===== src/rtl/uart_tx_arbiter.sv =====
// uart_tx_arbiter: shares one UART transmitter between pN byte-stream
// requesters. Ownership is granted for a whole packet (ending with req_last).
// Round-robin arbitration happens only at packet boundaries.
// An owner that offers no byte for pTimeout consecutive cycles is evicted.
//
// Handshake: requester i raises req_stb[i] with req_data/req_last stable and
// holds them until a one-cycle req_ack[i]. The transmitter side receives a
// one-cycle tx_stb only when tx_ready was high. After every byte, one GAP cycle
// ignores tx_ready so the transmitter has time to drop it.
module uart_tx_arbiter #(
    parameter int pN       = 2,
    parameter int pTimeout = 1024
) (
    input  logic            clk,
    input  logic            rst_n,
    input  logic [pN-1:0]   req_stb,
    input  logic [pN*8-1:0] req_data,
    input  logic [pN-1:0]   req_last,
    output logic [pN-1:0]   req_ack,
    output logic [pN-1:0]   grant,
    output logic            tx_stb,
    output logic [7:0]      tx_data,
    input  logic            tx_ready,
    output logic            timeout_stb
);

    localparam int PW = $clog2(pN);
    // A zero timeout would give a zero-width counter; keep one bit in that case.
    localparam int CW = (pTimeout == 0) ? 1 : $clog2(pTimeout + 1);
    localparam logic [CW-1:0] CNT_LAST = CW'((pTimeout == 0) ? 0 : pTimeout - 1);
    localparam logic [PW-1:0] PTR_RST  = PW'(pN - 1);
    localparam logic [pN-1:0] ONE      = pN'(1);

    typedef enum logic [1:0] {
        S_IDLE = 2'd0,
        S_OWN  = 2'd1,
        S_SEND = 2'd2,
        S_GAP  = 2'd3
    } state_t;

    state_t          state_q;
    logic [PW-1:0]   ptr_q;      // last winner; also the current owner while granted
    logic [CW-1:0]   cnt_q;      // consecutive owner-idle cycles
    logic            last_q;     // byte in flight ends the packet
    logic [pN-1:0]   grant_q;
    logic [pN-1:0]   req_ack_q;
    logic            tx_stb_q;
    logic [7:0]      tx_data_q;
    logic            timeout_stb_q;

    logic            win_found_d;
    logic [PW-1:0]   win_idx_d;
    logic [PW-1:0]   cand;
    logic            own_stb;
    logic            own_last;
    logic [7:0]      own_data;

    assign own_stb  = req_stb[ptr_q];
    assign own_last = req_last[ptr_q];
    assign own_data = req_data[{ptr_q, 3'b000} +: 8];

    // Round-robin search from ptr+1 upward; scanning downward lets the nearest hit win.
    always_comb begin
        win_found_d = 1'b0;
        win_idx_d   = '0;
        cand        = '0;
        for (int k = pN; k >= 1; k--) begin
            cand = PW'((int'(ptr_q) + k) % pN);
            if (req_stb[cand]) begin
                win_found_d = 1'b1;
                win_idx_d   = cand;
            end
        end
    end

    // Arbitration FSM with registered grant, strobes and data.
    always_ff @(posedge clk or negedge rst_n) begin
        if (!rst_n) begin
            state_q       <= S_IDLE;
            ptr_q         <= PTR_RST;
            cnt_q         <= '0;
            last_q        <= 1'b0;
            grant_q       <= '0;
            req_ack_q     <= '0;
            tx_stb_q      <= 1'b0;
            tx_data_q     <= '0;
            timeout_stb_q <= 1'b0;
        end else begin
            tx_stb_q      <= 1'b0;
            req_ack_q     <= '0;
            timeout_stb_q <= 1'b0;
            case (state_q)
                S_IDLE: begin
                    if (win_found_d) begin
                        grant_q <= ONE << win_idx_d;
                        ptr_q   <= win_idx_d;
                        cnt_q   <= '0;
                        state_q <= S_OWN;
                    end
                end
                S_OWN: begin
                    if (own_stb) begin
                        // An offered byte always beats a simultaneous expiry.
                        cnt_q <= '0;
                        if (tx_ready) begin
                            tx_data_q <= own_data;
                            tx_stb_q  <= 1'b1;
                            req_ack_q <= ONE << ptr_q;
                            last_q    <= own_last;
                            state_q   <= S_SEND;
                        end
                    end else if (pTimeout != 0) begin
                        if (cnt_q == CNT_LAST) begin
                            grant_q       <= '0;
                            timeout_stb_q <= 1'b1;
                            cnt_q         <= '0;
                            state_q       <= S_IDLE;
                        end else begin
                            cnt_q <= cnt_q + 1'b1;
                        end
                    end
                end
                S_SEND: begin
                    state_q <= S_GAP;
                end
                S_GAP: begin
                    if (last_q) begin
                        grant_q <= '0;
                        state_q <= S_IDLE;
                    end else begin
                        state_q <= S_OWN;
                    end
                end
                default: begin
                    state_q <= S_IDLE;
                end
            endcase
        end
    end

    assign req_ack     = req_ack_q;
    assign grant       = grant_q;
    assign tx_stb      = tx_stb_q;
    assign tx_data     = tx_data_q;
    assign timeout_stb = timeout_stb_q;

endmodule

===== config.mk =====
export PLATFORM = ihp-sg13g2
export DESIGN_NAME = uart_tx_arbiter
export DESIGN_NICKNAME = d
export VERILOG_FILES = /design/src/rtl/uart_tx_arbiter.sv
export SDC_FILE = /design/constraint.sdc
export NUM_CORES = 1
export LEC_CHECK = 0
export BUFFER_PORTS_ARGS = -buffer_cell sg13g2_buf_2
export CAP_MARGIN = 20
export CORE_MARGIN = 22
export CORE_UTILIZATION = 32
export DETAILED_ROUTE_END_ITERATION = 8
export HOLD_SLACK_MARGIN = 0.1
export RECOVER_POWER = 50
export SYNTH_ARGS = -nofsm -noshare
export SYNTH_HDL_FRONTEND = slang
export SYNTH_SLANG_ARGS = --single-unit

===== constraint.sdc =====
create_clock -name clk -period 1.39 [get_ports clk]
set_input_delay 0.278 -clock clk [delete_from_list [all_inputs] [get_ports clk]]
set_output_delay 0.278 -clock clk [all_outputs]
set_load 0.005 [all_outputs]

==> impl_metrics.tcl, run 1 <==
set metrics [dict create \
    synth_compound_area_frac 0.157 \
    nets 246 \
    yosysUniqueCellTypes 26 \
    core_area_sq_um 8360 \
    start_util 0.327 \
    synth-seq-cells 29 \
    cts_tree "done" \
    tap-cell-count 0 \
    slowest_delay_ns 0.31 \
    yosys.area_share.simple 0.264 \
    synth_warnings 1 \
    cts_num_sinks 29 \
    antenna_found_initial 0 \
    crit_path_cell_trace "nand4_1 > nor4_1 > nand3_1 > o21ai_1" \
    period_needed_ns 1.15 \
    worst_pin_slew_ns 0.287 \
    grt_start_max_net_pins 9 \
    synth_mux_area_frac 0.0146 \
    cts_buffer_depth 2 \
    fin_area_sq_um 3220 \
    drt-vias-per-instance 5.94 \
    syn_nets 194 \
    synthFlopType "dfrbpq_1" \
    hold_viol_final 0 \
    cp-end-kind "register" \
    synth.yosys.seq_area_share 0.519 \
    vdd_ir_drop_max_v 0.00536 \
    drt_iter0_drc 43 \
    yosys.area.top_type_share 0.519 \
    dp_hpwl_um 4000 \
    crit_path_start_kind "register" \
    grt_first_pass_wirelength_um 7900 \
    place_area_sq_um 3080 \
    p_total_uw 2740 \
    power_density_nw_per_um2 853 \
    antennaDiodeCount 0 \
    finClkSkew_ns 0.00415 \
    p_leak_uw 0.335 \
    grt-ovfl-total 0 \
    synth_comb_area_leader "simple AND/OR/NAND/NOR gates" \
    dieWidth_um 137 \
    clkTransAtPathRegs_ns 0.04 \
    final_layout_size_suffix_gt1_frac 0.196 \
    period_share 0.828 \
    fmax_ghz 0.869 \
    drv_slew 0 \
    drc 0 \
    setup_violations 0 \
    avgSynthCellArea_sq_um 16.0 \
    fin_cells 224 \
    grt_pass1_vias 1338 \
    cp_data_arrival_time_ns 1.23 \
    die_h_um 137 \
    rr_startpoint "cnt_q[0]$_DFFE_PN0P_" \
    drt-wirelength-per-cell_um 23.5 \
    outcome "complete, no violations" \
    cts_resized 0 \
    clockRootBuffer "buf_4" \
    synthCells 171 \
    synth_most_common_cell "dfrbpq_1" \
    wl_um 5270 \
    port_buffers 36 \
    cts-htree-levels 3 \
    cp.required_ns 1.47 \
    ant_nets 0 \
    critPathBufInv 0 \
    drv_fanout 0 \
    cp_max_fo 7 \
    postCtsSetupBuffers 0 \
    num_rows 24 \
    hold_slack_ns 0.272 \
    fin_tns_setup_ns 0 \
    io_pins 37 \
    vias 1331 \
    placed_cells 212 \
    die-area_sq_um 18600 \
    hold_path_class "in -> reg" \
    crit_family "simple AND/OR/NAND/NOR gates" \
    cpMaxStageDelayCell "nor4_1" \
    synthXorXnorAreaFrac 0 \
    synth_area_sq_um 2740 \
    critPathLaunch "cnt_q[0]$_DFFE_PN0P_" \
    insertion_delay_ns 0.22 \
    synth_area_leaders "dfrbpq_1 (52%), a21oi_1 (7.6%), nor2_1 (4.5%)" \
    cts_made_buffers 9 \
    synth_commonest_cells "dfrbpq_1 (29), a21oi_1 (23), nor2_1 (17)" \
    groute.usage.overall 0.0411 \
    rsz0062_at_grt "false" \
    place_congestion 0.540 \
    cts_hold_buf 0 \
    synth_top_area_cell "dfrbpq_1" \
    syn_to_final_growth_pct 17.6 \
    relSlewSlack 0.886 \
    cap_violations 0 \
    worstHoldStart "tx_ready" \
    first_pass_iters 4 \
    crit_type "reg -> reg" \
]
## layer usage
layer / vias to the layer above / global-route usage / wire length, um
Metal1: 724 / - / -
Metal2: 593 / 0.0915 / 2680
Metal3: 14 / 0.0748 / 2540
Metal4: 0 / 0 / 55
Metal5: - / 0 / 0
## worst paths after layout
path	end	slack [ns]	depth (start not counted)
max	cnt_q[7]$_DFFE_PN0P_	0.24	4
min	req_ack[0]$_DFF_PN0_	0.27	3
max reg2reg	cnt_q[7]$_DFFE_PN0P_	0.24	4
min reg2reg	cnt_q[10]$_DFFE_PN0P_	0.30	2
max in group asynchronous	cnt_q[7]$_DFFE_PN0P_	0.71	2
min in group asynchronous	tx_data[5]$_DFFE_PN0P_	0.39	1
## worst min-delay path: stages
cell and delay, ns:
buf_2 0.07, nand3b_1 0.06, nor2_1 0.04
## metrics by stage
| step | utilization | worst slack (ns) |
|---|---|---|
| after floorplan | - | 0.406 |
| after global placement | 0.369 | 0.193 |
| after detailed placement | 0.369 | 0.146 |
| after CTS | 0.386 | 0.258 |
| after global routing | 0.385 | 0.162 |
| final | 0.385 | 0.240 |
## report_power, final
part	switching [uW]	total (uW)	internal, uW
Clock	197	440	242
Combinational	413	740	327
Sequential	111	1560	1450
## flip-flops by register name, indices dropped and copies added (netlist names)
register / count
cnt_q: 11
grant: 2
last_q: 1
ptr_q: 1
req_ack: 2
state_q: 2
timeout_stb: 1
tx_data: 8
tx_stb: 1
## kinds of logic (layout without fill, tap and decap cells)
logic type | after synthesis | count (layout)
and+or+nand+nor | 80 | 80
AOI/OAI and AO/OA | 44 | 44
muxes | 2 | 2
DFF | 29 | 29
buffers and inverters | 16 | 69
## cell type report
cell class                      instances  area [sq um]
Fill cell                             536          5140
Clock buffer                            9           131
Multi-Input combinational cell        126          1190
Timing Repair Buffer                   50           419
Clock inverter                          3          16.3
Inverter                                7          38.1
Sequential cell                        29          1420
## cells in the final DEF (no fill, tap or decap)
cell type / netlist / routed
and4_1: 1 / 1
nor3_2: 1 / 1
nand2_1: 11 / 11
or2_1: 4 / 4
a21oi_1: 23 / 23
buf_4: 2 / 9
inv_1: 7 / 10
a22oi_1: 1 / 1
nor2_1: 17 / 17
buf_2: 3 / 31
dfrbpq_1: 29 / 29
and2_1: 2 / 2
a21o_1: 8 / 8
o21ai_1: 12 / 12
nand3b_1: 1 / 1
nand2b_1: 4 / 4
nand3_1: 7 / 7
nor2b_1: 11 / 11
or3_1: 1 / 1
nand4_1: 4 / 4
mux2_2: 2 / 2
or4_1: 2 / 2
nor2_2: 1 / 1
nor4_1: 5 / 5
nor3_1: 8 / 8
buf_1: 4 / 19
No activity file was read; power rests on OpenSTA's default activity.
==> inputs of run 2 (changes only) <==
==> constraint.sdc (replaced) <==
create_clock -name clk -period 1 [get_ports clk]
set_input_delay 0.2 -clock clk [delete_from_list [all_inputs] [get_ports clk]]
set_output_delay 0.2 -clock clk [all_outputs]
set_load 0.005 [all_outputs]
==> impl_metrics.tcl, run 2 (same netlist as run 1, synthesis figures left out) <==
set metrics [dict create \
    tap-cell-count 0 \
    final_cell_mix "buf_2 (39), buf_1 (34), dfrbpq_1 (25)" \
    cap_violations 0 \
    io_pins 37 \
    r2r-end "cnt_q[8]$_DFFE_PN0P_" \
    vias 1378 \
    dr_wl_metal3_um 2550 \
    setup_violations 0 \
    groute.usage.overall 0.0433 \
    utilization 0.415 \
    dieWidth_um 137 \
    place_congestion 0.543 \
    wl_um 5450 \
    dp_hpwl_um 4280 \
    largest_register_ffs 11 \
    place_area_sq_um 3260 \
    antennaDiodeCount 0 \
    worst_pin_slew_ns 0.237 \
    crit_path_start_kind "register" \
    fillers 537 \
    drc 0 \
    drt-wirelength-per-cell_um 21.9 \
    top_register "cnt_q" \
    finClkSkew_ns 0.00332 \
    fmax_ghz 1.02 \
    netSwitchingPower_uw 1030 \
    crit_type "reg -> reg" \
    nets 271 \
    cts_tree "done" \
    start_util 0.327 \
    grt_pass1_vias 1421 \
    intPower_uw 2910 \
    p_leak_uw 0.318 \
    power_density_nw_per_um2 1130 \
    drt_iter0_drc 40 \
    period_share 0.980 \
    swShare 0.261 \
    relSlewSlack 0.905 \
    cp.required_ns 1.10 \
    cts-htree-levels 3 \
    hold_path_class "in -> reg" \
    drv_slew 0 \
    cp_max_fo 3 \
    grt_first_pass_wirelength_um 8350 \
    first_pass_iters 4 \
    grt-ovfl-total 0 \
    clkTransAtPathRegs_ns 0.04 \
    grt_start_max_net_pins 9 \
    cp_data_arrival_time_ns 1.08 \
    rr_startpoint "cnt_q[3]$_DFFE_PN0P_" \
    r2r_setup_slack_ns 0.02 \
    insertion_delay_ns 0.22 \
    period_needed_ns 0.980 \
    port_buffers 36 \
    rsz0062_at_grt "true" \
    drt-vias-per-instance 5.53 \
    die_h_um 137 \
    cp-end-kind "register" \
    core_area_sq_um 8360 \
    cp-endpoint "cnt_q[8]$_DFFE_PN0P_" \
    layout_commonest_cell "buf_2" \
    cts_buffer_depth 2 \
    fin_ws_ns 0.0199 \
    vdd_ir_drop_max_v 0.0121 \
    die-area_sq_um 18600 \
    critPathLaunch "cnt_q[3]$_DFFE_PN0P_" \
    ant_nets 0 \
    pwr-share-comb 0.296 \
    cts_num_sinks 29 \
    fin_area_sq_um 3470 \
    drv_fanout 0 \
    clockPowerShare 0.157 \
    pre_cts_slack_ns -0.0216 \
    dr_wl_metal4_um 53 \
    antenna_found_initial 0 \
    worstHoldStart "req_stb[0]" \
    seqPwrFrac 0.547 \
    num_rows 24 \
    clockRootBuffer "buf_4" \
    r2r_cells 5 \
    syn_to_final_growth_pct 26.8 \
    hold_viol_final 0 \
    outcome "complete, no violations" \
    cts_made_buffers 9 \
    wl_metal2_um 2850 \
    final_layout_size_suffix_gt1_frac 0.249 \
]
==> run 2: cell count changes in the layout (fill, tap and decap cells not counted), moves of 2 or more <==
cell      change
buf_1        +15
buf_2         +8
dfrbpq_1      -4
dfrbpq_2      +4
nor4_1        -2
nor4_2        +2
==> run 2: how the worst min path moves through the flow <==
stage	to	slack (ns)	depth (start not counted)
6_report	req_ack[0]$_DFF_PN0_	0.16	3
5_1_grt	req_ack[0]$_DFF_PN0_	0.14	3
4_1_cts	req_ack[0]$_DFF_PN0_	0.15	3
3_5_place_dp	cnt_q[10]$_DFFE_PN0P_	0.29	2
3_3_place_gp	cnt_q[10]$_DFFE_PN0P_	0.29	2
2_1_floorplan	cnt_q[10]$_DFFE_PN0P_	0.27	2
==> run 2: final cells by class <==
| cell class | count | area [sq um] | share of cell area |
|---|---|---|---|
| Clock buffer | 9 | 131 | 0.0376 |
| Clock inverter | 3 | 16.3 | 0.00470 |
| Inverter | 7 | 38.1 | 0.0110 |
| Multi-Input combinational cell | 126 | 1220 | 0.352 |
| Sequential cell | 29 | 1430 | 0.411 |
| Timing Repair Buffer | 75 | 639 | 0.184 |
==> run 2: worst max-delay path, stage by stage, from the launching register on <==
cell,delay (ns)
dfrbpq_2,0.19
and4_1,0.18
nand4_1,0.16
buf_1,0.11
a21o_1,0.11
a21o_1,0.12
==> run 2: routing by layer <==
layer | track usage | part of all wire | vias to the layer above
Metal5 | 0 | 0 | -
Metal4 | 0 | 0.0097 | 0
Metal3 | 0.0754 | 0.47 | 16
Metal2 | 0.101 | 0.52 | 589
Metal1 | - | - | 773
==> run 2: stage by stage <==
| step | hold slack, ns | instances | setup TNS, ns | power (uW) |
|---|---|---|---|---|
| after floorplan | 0.266 | 171 | 0 | 2870 |
| after global placement | 0.288 | 233 | -0.0516 | 3290 |
| after detailed placement | 0.289 | 233 | -0.0534 | 3310 |
| after CTS | 0.152 | 245 | 0 | 3950 |
| after global routing | 0.143 | 249 | -0.0564 | 4200 |
| final | 0.160 | 249 | 0 | 3940 |
==> run 2: timing repair <==
item	in CTS	in global routing
setup buffers	0	4
hold buffers	0	0
endpoints found under the setup margin	0	20
gates resized for setup	0	12
==> run 2: power by group through the flow <==
stage,Sequential [uW],Combinational [uW],Clock (uW)
floorplan,2140,735,0
global placement,2160,1130,0
detailed placement,2160,1150,0
CTS,2150,1150,645
global route,2190,1320,695
finish,2150,1160,619
==> inputs of run 3 (changes only) <==
--- a/config.mk
+++ b/config.mk
@@ -5,6 +5,7 @@
 export SDC_FILE = /design/constraint.sdc
 export NUM_CORES = 1
 export LEC_CHECK = 0
+export ABC_AREA = 1
 export BUFFER_PORTS_ARGS = -buffer_cell sg13g2_buf_2
 export CAP_MARGIN = 20
 export CORE_MARGIN = 22
==> impl_metrics.tcl, run 3 <==
set metrics [dict create \
    cp_max_fo 3 \
    syn_nets 183 \
    pwr-share-comb 0.315 \
    crit_path_cell_trace "nand2_2 > nor3_2 > nand4_1 > nor3_2 > nand3_1 > nand2_1 > nand3_1 > nand2_1 > nand2_1" \
    placed_cells 229 \
    synth_most_common_cell "dfrbpq_1" \
    p_leak_uw 0.279 \
    cap_violations 0 \
    layout_commonest_cell "buf_2" \
    largest_register_ffs 11 \
    fin_tns_setup_ns -0.391 \
    min_delay_path_depth 3 \
    cpMaxStageDelayCell "dfrbpq_2" \
    period_needed_ns 1.10 \
    die-area_sq_um 17500 \
    io_pins 37 \
    slowest_delay_ns 0.19 \
    rr_startpoint "cnt_q[1]$_DFFE_PN0P_" \
    cp.required_ns 1.10 \
    grt-ovfl-total 0 \
    synth_commonest_cells "dfrbpq_1 (29), a21oi_1 (22), nor2_1 (21)" \
    final_cell_mix "buf_2 (40), buf_1 (38), dfrbpq_1 (27)" \
    violations "negative setup slack" \
    antenna_found_initial 0 \
    synth.yosys.seq_area_share 0.568 \
    final_layout_size_suffix_gt1_frac 0.293 \
    vias 1241 \
    outcome "finished with violations" \
    crit_family "simple AND/OR/NAND/NOR gates" \
    drt_iter0_drc 34 \
    seqPwrFrac 0.522 \
    start_util 0.327 \
    cts_tree "done" \
    worstHoldStart "req_data[2]" \
    cts-htree-levels 3 \
    synth_area_sq_um 2500 \
    drt-vias-per-instance 4.98 \
    cts_buffer_depth 2 \
    synth-seq-cells 29 \
    synthFlopType "dfrbpq_1" \
    cp_common_cell "nand2_1" \
    hold_viol_final 0 \
    core_area_sq_um 7640 \
    relSlewSlack 0.902 \
    crit_type "reg -> reg" \
    hold_path_class "in -> reg" \
    crit_path_start_kind "register" \
    cp-end-kind "register" \
    synthCells 160 \
    clkTransAtPathRegs_ns 0.04 \
    die_h_um 132 \
    wl_um 4960 \
    port_buffers 36 \
    syn_to_final_growth_pct 34.5 \
    min_to "tx_data[2]$_DFFE_PN0P_" \
    nets 267 \
    top_register "cnt_q" \
    fin_ws_ns -0.102 \
    first_pass_iters 4 \
    synth_warnings 1 \
    setup_violations 6 \
    rsz0062_at_grt "true" \
    power_density_nw_per_um2 1220 \
    avgSynthCellArea_sq_um 15.6 \
    worst_pin_slew_ns 0.245 \
    clockRootBuffer "buf_4" \
    fin_area_sq_um 3360 \
    yosys.area.top_type_share 0.568 \
    wl_metal2_um 2620 \
    cts_made_buffers 9 \
    fillers 492 \
    place_congestion 0.535 \
    drv_slew 0 \
    drv_fanout 0 \
    dieWidth_um 132 \
    dr_wl_metal3_um 2270 \
    num_rows 23 \
    drt-wirelength-per-cell_um 19.9 \
    fin_cells 249 \
    dp_hpwl_um 3860 \
    yosysUniqueCellTypes 18 \
    cp_data_arrival_time_ns 1.20 \
    fmax_ghz 0.907 \
    dr_wl_metal4_um 68 \
    grt_first_pass_wirelength_um 7550 \
    critPathBufInv 0 \
    period_share 1.10 \
    synth_area_leaders "dfrbpq_1 (57%), a21oi_1 (8.0%), o21ai_1 (6.5%)" \
    r2r_cells 9 \
    ant_nets 0 \
    grt_pass1_vias 1297 \
    finClkSkew_ns 0.00670 \
    grt_start_max_net_pins 9 \
    insertion_delay_ns 0.22 \
    drc 0 \
    antennaDiodeCount 0 \
    r2r-end "grant[0]$_DFFE_PN0P_" \
    swShare 0.273 \
    groute.usage.overall 0.0405 \
    intPower_uw 2980 \
    vdd_ir_drop_max_v 0.00743 \
    r2r_setup_slack_ns -0.10 \
    synth_top_area_cell "dfrbpq_1" \
    cts_hold_buf 0 \
    tap-cell-count 0 \
    cts_num_sinks 29 \
    netSwitchingPower_uw 1120 \
    place_area_sq_um 3110 \
    clockPowerShare 0.163 \
]
==> run 3: cells by family after synthesis <==
family / after synthesis / share of synthesized area
buffers and inverters: 24 / 0.0588
DFF: 29 / 0.568
AOI/OAI and AO/OA: 42 / 0.155
and+or+nand+nor: 65 / 0.218
==> run 3: area by class of cell <==
class                      count  area [sq um]  share of cell area
clock buffer                  13           160              0.0475
clock inverter                 3          16.3             0.00486
inverter                      21           127              0.0378
multi-input combinational    107           978               0.291
sequential                    29          1420               0.424
timing repair buffer          76           657               0.195
==> run 3: worst max-delay path by stage <==
stage | startpoint | to | slack [ns] | cells past startpoint
after global routing | cnt_q[1]$_DFFE_PN0P_ | grant[1]$_DFFE_PN0P_ | -0.22 | 9
final | cnt_q[1]$_DFFE_PN0P_ | grant[0]$_DFFE_PN0P_ | -0.10 | 9
after detailed placement | cnt_q[1]$_DFFE_PN0P_ | grant[0]$_DFFE_PN0P_ | -0.11 | 9
after floorplan | cnt_q[1]$_DFFE_PN0P_ | grant[0]$_DFFE_PN0P_ | -0.07 | 9
after CTS | cnt_q[1]$_DFFE_PN0P_ | grant[0]$_DFFE_PN0P_ | -0.11 | 9
after global placement | cnt_q[1]$_DFFE_PN0P_ | grant[1]$_DFFE_PN0P_ | -0.06 | 9
==> run 3: repair_timing <==
item                                    4_1_cts  5_1_grt
endpoints found under the hold margin         0        0
endpoints found under the setup margin       14       25
setup buffers                                 3        2
resized for setup                             1       14
pin swaps                                     1        1
==> run 3: per-stage QoR <==
stage | setup slack [ns] | hold slack [ns] | util | power [uW]
floorplan | -0.0723 | 0.249 | - | 2800
global placement | -0.0642 | 0.271 | 0.407 | 3370
detailed placement | -0.107 | 0.268 | 0.407 | 3400
CTS | -0.110 | 0.194 | 0.432 | 4100
global route | -0.222 | 0.183 | 0.440 | 4380
finish | -0.102 | 0.204 | 0.440 | 4090
==> run 3: layer usage <==
| layer | part of all wire | track usage |
|---|---|---|
| Metal2 | 0.53 | 0.0955 |
| Metal3 | 0.46 | 0.0694 |
| Metal4 | 0.014 | 0 |
| Metal5 | 0 | 0 |
==> run 3: power groups by stage <==
stage / clock (uW) / sequential (uW) / combinational (uW)
global placement: 0 / 2150 / 1220
CTS: 692 / 2140 / 1260
global route: 758 / 2160 / 1460
finish: 669 / 2140 / 1290
floorplan: 0 / 2150 / 652
detailed placement: 0 / 2150 / 1240
==> run 3: worst register-to-register path: stages, from the launching register on <==
cell	delay, ns
dfrbpq_2	0.19
nand2_2	0.06
nor3_2	0.08
nand4_1	0.15
nor3_2	0.12
nand3_1	0.14
nand2_1	0.06
nand3_1	0.09
nand2_1	0.05
nand2_1	0.05
